===== config.mk =====
export PLATFORM = ihp-sg13g2
export DESIGN_NAME = sseg_display_mux
export DESIGN_NICKNAME = d
export VERILOG_FILES = /design/src/rtl/sseg_pkg.sv /design/src/rtl/sseg_refresh_timer.sv /design/src/rtl/sseg_display_mux.sv
export SDC_FILE = /design/constraint.sdc
export NUM_CORES = 1
export LEC_CHECK = 0
export ABC_AREA = 1
export ABC_CLOCK_PERIOD_IN_PS = 2440
export BUFFER_PORTS_ARGS = -buffer_cell sg13g2_buf_2
export CORE_ASPECT_RATIO = 1.4
export CORE_MARGIN = 35
export CORE_UTILIZATION = 57
export DETAILED_ROUTE_END_ITERATION = 12
export GPL_TIMING_DRIVEN = 0
export PLACE_DENSITY = 0.81
export SYNTH_ARGS = -nofsm -noshare
export SYNTH_HDL_FRONTEND = slang
export SYNTH_SLANG_ARGS = --single-unit

===== constraint.sdc =====
create_clock -name clk -period 2.44 [get_ports clk]
set_input_delay 0.244 -clock clk [delete_from_list [all_inputs] [get_ports clk]]
set_output_delay 0.244 -clock clk [all_outputs]
set_load 0.02 [all_outputs]

===== src/rtl/sseg_pkg.sv =====
// Shared constants and helpers for the seven-segment display driver.
package sseg_pkg;

    // Segment bit positions within the 8-bit segment bus.
    localparam int unsigned SEG_A  = 0;
    localparam int unsigned SEG_B  = 1;
    localparam int unsigned SEG_C  = 2;
    localparam int unsigned SEG_D  = 3;
    localparam int unsigned SEG_E  = 4;
    localparam int unsigned SEG_F  = 5;
    localparam int unsigned SEG_G  = 6;
    localparam int unsigned SEG_DP = 7;

    // Active-high "nothing lit" pattern; pin polarity is applied at the output.
    localparam logic [7:0] SEG_OFF = 8'h00;

    // Ceiling log2, used to size counters.
    function automatic int unsigned clog2(input int unsigned v);
        int unsigned r;
        r = 0;
        for (int unsigned k = 0; k < 32; k++) begin
            if ((64'd1 << r) < 64'(v)) begin
                r = r + 1;
            end
        end
        return r;
    endfunction

    // Width of an index into n items; never less than one bit.
    function automatic int unsigned idx_width(input int unsigned n);
        return (n > 1) ? clog2(n) : 1;
    endfunction

    // Active-high glyph for a hex nibble, bit SEG_A..SEG_G = a..g.
    function automatic logic [6:0] hex_to_seg(input logic [3:0] nibble);
        logic [6:0] seg;
        seg = '0;
        case (nibble)
            4'h0: seg = 7'h3F;
            4'h1: seg = 7'h06;
            4'h2: seg = 7'h5B;
            4'h3: seg = 7'h4F;
            4'h4: seg = 7'h66;
            4'h5: seg = 7'h6D;
            4'h6: seg = 7'h7D;
            4'h7: seg = 7'h07;
            4'h8: seg = 7'h7F;
            4'h9: seg = 7'h6F;
            4'hA: seg = 7'h77;
            4'hB: seg = 7'h7C;
            4'hC: seg = 7'h39;
            4'hD: seg = 7'h5E;
            4'hE: seg = 7'h79;
            4'hF: seg = 7'h71;
            default: seg = '0;
        endcase
        return seg;
    endfunction

endpackage


===== src/rtl/sseg_refresh_timer.sv =====
// Refresh timing chain: slot counter split into sub-count and phase, plus digit index.
module sseg_refresh_timer
    import sseg_pkg::*;
#(
    parameter int unsigned NUM_DIGITS = 4,
    parameter int unsigned DIV        = 25000,
    parameter int unsigned DIM_BITS   = 4,
    parameter int unsigned DIG_W      = idx_width(NUM_DIGITS)
) (
    input  logic                clk,
    input  logic                rst,
    output logic [DIG_W-1:0]    digit_idx,
    output logic [DIM_BITS-1:0] phase,
    output logic                frame_wrap
);

    // Cycles per brightness phase; the slot counter is phase*SUB + sub_cnt,
    // so phase falls out directly instead of needing a divider.
    localparam int unsigned SUB   = DIV >> DIM_BITS;
    localparam int unsigned SUB_W = idx_width(SUB);

    logic [SUB_W-1:0] sub_cnt;
    logic             sub_last;
    logic             slot_last;
    logic             digit_last;

    assign sub_last   = (sub_cnt == SUB_W'(SUB - 1));
    assign slot_last  = sub_last && (phase == '1);
    assign digit_last = (digit_idx == DIG_W'(NUM_DIGITS - 1));
    assign frame_wrap = slot_last && digit_last;

    // Advance sub-count, phase and digit index; phase wraps naturally at 2**DIM_BITS.
    always_ff @(posedge clk or posedge rst) begin
        if (rst) begin
            sub_cnt   <= '0;
            phase     <= '0;
            digit_idx <= '0;
        end else begin
            if (sub_last) begin
                sub_cnt <= '0;
                phase   <= phase + DIM_BITS'(1);
            end else begin
                sub_cnt <= sub_cnt + SUB_W'(1);
            end
            if (slot_last) begin
                digit_idx <= digit_last ? '0 : digit_idx + DIG_W'(1);
            end
        end
    end

endmodule


===== src/rtl/sseg_display_mux.sv =====
// N-digit multiplexed seven-segment driver with double-buffered load,
// leading-zero suppression, per-digit blanking and PWM dimming.
module sseg_display_mux
    import sseg_pkg::*;
#(
    parameter int unsigned NUM_DIGITS = 4,
    parameter int unsigned CLK_HZ     = 100_000_000,
    parameter int unsigned SLOT_HZ    = 4000,
    parameter int unsigned DIM_BITS   = 4,
    parameter int unsigned ACTIVE_LOW = 1
) (
    input  logic                    clk,
    input  logic                    rst,
    input  logic [4*NUM_DIGITS-1:0] value,
    input  logic [NUM_DIGITS-1:0]   dp,
    input  logic [NUM_DIGITS-1:0]   blank,
    input  logic                    load,
    input  logic                    lz_en,
    input  logic [DIM_BITS-1:0]     brightness,
    output logic [NUM_DIGITS-1:0]   sseg_an,
    output logic [7:0]              sseg_sig,
    output logic                    frame_tick
);

    localparam int unsigned DIV   = CLK_HZ / SLOT_HZ;
    localparam int unsigned DIG_W = idx_width(NUM_DIGITS);

    localparam logic [NUM_DIGITS-1:0] AN_INV  = (ACTIVE_LOW != 0) ? '1 : '0;
    localparam logic [7:0]            SIG_INV = (ACTIVE_LOW != 0) ? '1 : '0;

    logic [DIG_W-1:0]    digit_idx;
    logic [DIM_BITS-1:0] phase;
    logic                frame_wrap;

    logic [4*NUM_DIGITS-1:0] pend_value;
    logic [NUM_DIGITS-1:0]   pend_dp;
    logic [NUM_DIGITS-1:0]   pend_blank;
    logic                    pend_valid;
    logic [4*NUM_DIGITS-1:0] disp_value;
    logic [NUM_DIGITS-1:0]   disp_dp;
    logic [NUM_DIGITS-1:0]   disp_blank;

    logic [NUM_DIGITS-1:0]   upper_zero;
    logic                    zero_above;
    logic [3:0]              cur_nib;
    logic                    cur_dp;
    logic                    cur_blank;
    logic                    cur_upper_zero;
    logic                    suppressed;
    logic                    lit;
    logic [NUM_DIGITS-1:0]   an_hi;
    logic [7:0]              seg_hi;

    sseg_refresh_timer #(
        .NUM_DIGITS (NUM_DIGITS),
        .DIV        (DIV),
        .DIM_BITS   (DIM_BITS),
        .DIG_W      (DIG_W)
    ) u_timer (
        .clk        (clk),
        .rst        (rst),
        .digit_idx  (digit_idx),
        .phase      (phase),
        .frame_wrap (frame_wrap)
    );

    assign frame_tick = frame_wrap;

    // Pending buffer takes every load; display buffer changes only at frame wrap.
    // A load in the wrap cycle lands in pending and waits a full frame.
    always_ff @(posedge clk or posedge rst) begin
        if (rst) begin
            pend_value <= '0;
            pend_dp    <= '0;
            pend_blank <= '0;
            pend_valid <= 1'b0;
            disp_value <= '0;
            disp_dp    <= '0;
            disp_blank <= '0;
        end else begin
            if (frame_wrap && pend_valid) begin
                disp_value <= pend_value;
                disp_dp    <= pend_dp;
                disp_blank <= pend_blank;
                pend_valid <= 1'b0;
            end
            if (load) begin
                pend_value <= value;
                pend_dp    <= dp;
                pend_blank <= blank;
                pend_valid <= 1'b1;
            end
        end
    end

    // Select the current digit, evaluate suppression and PWM gate, build active-high pins.
    always_comb begin
        upper_zero     = '0;
        zero_above     = 1'b1;
        cur_nib        = '0;
        cur_dp         = 1'b0;
        cur_blank      = 1'b0;
        cur_upper_zero = 1'b0;
        an_hi          = '0;
        seg_hi         = SEG_OFF;

        // upper_zero[i]: nibbles i..NUM_DIGITS-1 are all zero.
        for (int unsigned k = 0; k < NUM_DIGITS; k++) begin
            int unsigned i;
            i = NUM_DIGITS - 1 - k;
            upper_zero[i] = zero_above && (disp_value[4*i +: 4] == 4'h0);
            zero_above    = upper_zero[i];
        end

        for (int unsigned i = 0; i < NUM_DIGITS; i++) begin
            if (digit_idx == DIG_W'(i)) begin
                cur_nib        = disp_value[4*i +: 4];
                cur_dp         = disp_dp[i];
                cur_blank      = disp_blank[i];
                cur_upper_zero = upper_zero[i];
            end
        end

        suppressed = lz_en && (digit_idx != '0) && cur_upper_zero;
        lit        = !cur_blank && (phase <= brightness);

        if (lit) begin
            an_hi[digit_idx] = 1'b1;
            seg_hi[6:0]      = suppressed ? 7'h00 : hex_to_seg(cur_nib);
            seg_hi[SEG_DP]   = cur_dp;
        end
    end

    // Anodes and segments registered together so both change on the same edge.
    always_ff @(posedge clk or posedge rst) begin
        if (rst) begin
            sseg_an  <= AN_INV;
            sseg_sig <= SEG_OFF ^ SIG_INV;
        end else begin
            sseg_an  <= an_hi ^ AN_INV;
            sseg_sig <= seg_hi ^ SIG_INV;
        end
    end

endmodule


# Word level (Yosys, flattened, before mapping)
# Memories as Yosys holds them, arrays and structs flattened.
# Cells that the tools add are included.
[op_classes] addsub=3 multipliers=0 div=0 n_lt_le_gt_ge=3 n_eq_ne=5 shift=0 mux=25 bitwise=2 reduce_logical=18
[op_table] operator="2-to-1 mux 4 bit" n=5
[op_table] operator="logical NOT 4 bit" n=4
[op_table] operator="2-to-1 mux 1 bit" n=15
[op_table] operator="adder 11 x 1 -> 11 bit (second input constant)" n=1
[op_table] operator="equality test 11 bit (second input constant)" n=1
[op_table] operator="2-to-1 mux 11 bit" n=1
[op_table] operator="logical AND 1 bit" n=10
[op_table] operator="2-to-1 mux 8 bit" n=1
[op_table] operator="NOT 8 bit" n=1
[op_table] operator="2-to-1 mux 7 bit" n=1
[op_table] operator="adder 4 x 1 -> 4 bit (second input constant)" n=1
[op_table] operator="equality test 2 bit (second input constant)" n=2
[op_table] operator="equality test 4 bit (second input constant)" n=1
[op_table] operator="less-or-equal comparator 4 bit" n=1
[op_table] operator="NOT 4 bit" n=1
[op_table] operator="nonzero test 2 bit" n=2
[op_table] operator="< comparator 2 x 3 -> 1 bit (second input constant)" n=1
[op_table] operator="adder 2 x 1 -> 2 bit (second input constant)" n=1
[op_table] operator="demux 1 bit (select 2 bit)" n=1
[op_table] operator="equality test 2 x 1 -> 1 bit (second input constant)" n=1
[op_table] operator="greater-or-equal comparator 2 x 1 -> 1 bit (second input constant)" n=1
[op_table] operator="logical NOT 2 bit" n=1
[op_table] operator="2-to-1 mux 2 bit" n=1
[op_table] operator="logical NOT 1 bit" n=1
[word_totals] register_bits=78 latch_bits=0 mem_bits_rw=0 romBits=112 in_bits=32 out_inout_bits=13 word_cells=69 mem_count=1
[mem_list] name="(name not given)" depth=16 word_bits=7 read_ports=1 rd_clocked_by_memory_dff=0 write_ports=0 line="sseg_pkg.sv:38" rtl="case (nibble)"

# Longest topological paths before layout
[logic_depth] ltp_word=12 depth_mapped=12 ltp_nobuf=11

# Cells and area by module
# A second synthesis with hierarchy kept.
[unflattened] cells_unflattened=420 hier_area_um2=6722.2
[by_module_without_submodules] mod="sseg_display_mux" n_inst=1 cells_each=333 area_per_inst_um2=5228.9 seq_area_each_um2=2988.3
[by_module_without_submodules] mod="sseg_refresh_timer" n_inst=1 cells_each=87 area_per_inst_um2=1493.3 seq_area_each_um2=832.8

# Worst setup path after synthesis
# Ideal clock, no wire load.
[synth_path] path_type="register to output" from="register u_timer.sub_cnt[3]" to="output frame_tick" arrival_time_ps=1016 t_required_ps=2196 path_slack_ps=1180 path_stages_with_launch=7 path_buffers=0 path_cell_list="dfrbpq_1 > nand2_1 > nor3_1 > nand3_1 > nor2_1 > nand3_1 > nor3_1"
[synth_between] elab_chain_cells=3
[synth_rtl] element="start, declared" line="sseg_refresh_timer.sv:22" rtl="logic [SUB_W-1:0] sub_cnt;"
[synth_rtl] element="start signal, assigned" line="sseg_refresh_timer.sv:43" rtl="sub_cnt <= sub_cnt + SUB_W'(1);"
[synth_rtl] element="equality test 11 bit" line="sseg_refresh_timer.sv:27" rtl="assign sub_last = (sub_cnt == SUB_W'(SUB - 1));"
[synth_rtl] element="logical AND 1 bit" line="sseg_refresh_timer.sv:28" rtl="assign slot_last = sub_last && (phase == '1);"
[synth_rtl] element="logical AND 1 bit" line="sseg_refresh_timer.sv:30" rtl="assign frame_wrap = slot_last && digit_last;"
[synth_rtl] element="end, declared" line="sseg_display_mux.sv:22" rtl="output logic frame_tick"
# No other way between the ends.

# Final worst setup path
# Ends and elaborated chain as after synthesis.

==> results.toml <==
[yosys]
yosysUniqueCellTypes = 22
synth_area_um2 = 6570
syn_area_per_cell_um2 = 16.67
synth.top_cell.area_share = 0.5816
synth_common_cells = "nand2_1 (86), dfrbpq_1 (78), inv_1 (44)"
yosys_warnings = 1
syn_nets = 426
yosysMostFrequentCell = "nand2_1"
yosys-top-cells-area = "dfrbpq_1 (58%), nand2_1 (9.5%), mux2_1 (6.6%)"
yosysTopAreaCell = "dfrbpq_1"
synthCells = 394
synth_seq_cells = 78
synth_ff_type = "dfrbpq_1"
synth-seq-area-share = 0.5816

[placement]
hpwlAfterDp_um = 8849
io_buffers = 43
place_congestion = 0.5036

[finish]
syn_to_final_growth_pct = 14.72
diodes = 0
layout.nets = 512
nFillCells = 518
drive_above_1_share = 0.1375

[power]
power_switching_share = 0.1346
p_sw_uw = 353.4
pwr-share-seq = 0.666
totalPowerFinal_mw = 2.626
power_density_nw_per_um2 = 348.4
internal_power_mw = 2.273
ir_drop_mv = 3.894
p_comb_frac = 0.027
pwr-share-clk = 0.307
p_leak_nw = 254.7

[critical_path]
cp_max_fo = 4
end_kind = "primary output"
start_kind = "flip-flop"
worst_path_largest_cell_delay_ns = 0.20
r2r_slack_ns = 0.88
cp.arrival_ns = 1.49
crit_slowest_cell = "dfrbpq_1"
path_class = "flip-flop to primary output"
crit_path_cell_trace = "nand2_1 > nor3_1 > nand3_1 > nor2_1 > nand3_1 > nor3_1 > buf_2"
cp_top_family = "simple AND/OR/NAND/NOR gates"
required_ns = 2.20
path_buf_inv = 1

[global_route]
gr-usage-all-layers = 0.05015
grt_pass1_vias = 2832
grt_max_degree = 17
antenna_found_initial = 0
overflow = 0
grt_pass1_wl_um = 18040

[clocking]
hold_buffers = 0
cts_inserted_buffers = 17
clk_latency_ns = 0.33
postCtsSetupBuffers = 0
cts_tree = "built"
clk_pin_slew_ns = 0.03
cts_max_level = 4
cts_buffer_depth = 2
root_buffer = "buf_4"
cts_resized = 0
clock-sinks = 78

[route]
route.vias.total = 2821
wl_metal3_um = 4550
drt_first_pass_iters = 4
wl_metal4_um = 467
drt_iter0_drc = 218
drc = 0
wl_per_cell_um = 23.41
drtAntennaViolNets = 0
drt_wl_total_um = 11240
drt-metal2-wl_um = 6205
vias_per_cell = 5.877

[timing]
drv_fanout = 1
max_freq_mhz = 577.1
finClkSkew_ns = 0.004779
rsz0062_at_grt = "no"
fin_hold_ws_ns = 0.09926
maxSlewViolCount = 0
tns_ns = 0
final_hold_viol_count = 0
final-setup-viol-count = 0
fin_crit_sh = 0.7102
period_needed_ns = 1.733
tightest_slew_ns = 0.3307
maxSlewHeadroom = 0.8681

[die]
die_h_um = 197.0
n_tap_cell = 0
design.core.area_um2 = 10920
boundaryPins = 45
start_util = 0.6019
row_count = 32
die-area_um2 = 31670
die_w_um = 160.7

[hold_path]
hp-class = "input pin to flip-flop"

[run_status]
outcome = "finished with violations"
violations = "fanout limit"

[run]
max_cap_violations = 0
==> layer usage <==
layer / part of all wire / GRT usage / up-vias
Metal4: 0.042 / 0 / 2
Metal1: - / - / 1509
Metal2: 0.55 / 0.1334 / 1246
Metal3: 0.40 / 0.07346 / 64
Metal5: 0.0013 / 0 / -
==> path summary, 6_finish.rpt <==
| kind | startpoint | end | cells past startpoint |
|---|---|---|---|
| max reg2reg | u_timer.sub_cnt[3]$_DFF_PP0_ | disp_value[12]$_DFFE_PP0P_ | 9 |
| max | u_timer.sub_cnt[3]$_DFF_PP0_ | frame_tick | 7 |
| min | value[15] | pend_value[15]$_DFFE_PP0P_ | 2 |
| max in group asynchronous | rst | sseg_an[0]$_DFF_PP1_ | 5 |
| min in group asynchronous | rst | sseg_sig[5]$_DFF_PP1_ | 3 |
| min reg2reg | u_timer.sub_cnt[0]$_DFF_PP0_ | u_timer.sub_cnt[0]$_DFF_PP0_ | 1 |
==> cell usage in the layout, fill, tap and decap left out <==
master,Yosys,final
a21oi_1,13,13
nor3_1,18,18
a22oi_1,3,3
nand2b_1,2,2
buf_8,0,16
dfrbpq_1,78,78
nand2_2,1,1
nand4_1,2,2
xnor2_1,7,7
or2_1,1,1
inv_1,44,46
buf_2,4,47
nor2_1,39,39
buf_4,0,1
mux2_1,24,24
nor2b_1,9,9
o21ai_1,11,11
nor3_2,1,1
nand2_1,86,86
nand3b_1,1,1
nand3_1,39,39
xor2_1,1,1
buf_1,9,33
nor4_1,1,1
==> layout make-up <==
type	count	area, um^2	area share
plain buffers	13	101.6	0.01348
flip-flops and latches	78	3821	0.5070
clock inverters	2	10.89	0.001444
inverters	44	239.5	0.03178
clock buffers	17	391.9	0.05200
repair buffers	67	564.3	0.07487
multi-input cells	259	2408	0.3195
==> power by group through the flow <==
stage               registers [mW]  clock network [mW]  logic (mW)
floorplan                     1.77                   0      0.0428
global placement              1.77                   0      0.0623
detailed placement            1.77                   0      0.0717
CTS                           1.75               0.821      0.0722
global route                  1.75               0.867      0.0779
finish                        1.75               0.805      0.0712
==> sequential cells by signal, summed over array words and instances (netlist names) <==
signal,cells
disp_blank,4
disp_dp,4
disp_value,16
pend_blank,4
pend_dp,4
pend_valid,1
pend_value,16
sseg_an,4
sseg_sig,8
u_timer.digit_idx,2
u_timer.phase,4
u_timer.sub_cnt,11
==> logic make-up (layout without fill, tap and decap cells) <==
family                 count (synthesis)  in the layout  share of synthesized area
flip-flops                            78             78                     0.5816
AO/OA/AOI/OAI                         27             27                    0.03809
multiplexers                          24             24                    0.06628
AND/OR/NAND/NOR                      200            200                     0.2444
XOR/XNOR                               8              8                    0.01767
buffers and inverters                 57            143                    0.05192
==> metrics by stage <==
| stage | util | setup WS, ns | cells | cell area (um^2) |
|---|---|---|---|---|
| 6_report | 0.6905 | 0.7071 | 480 | 7537 |
| 5_1_grt | 0.6905 | 0.5712 | 480 | 7537 |
| 4_1_cts | 0.6905 | 0.6957 | 480 | 7537 |
| 3_5_place_dp | 0.6536 | 0.8979 | 461 | 7134 |
| 3_3_place_gp | 0.6376 | 0.1982 | 437 | 6960 |
| 2_1_floorplan | - | 0.6336 | 394 | 6570 |
(Power assumes the default switching activity.)
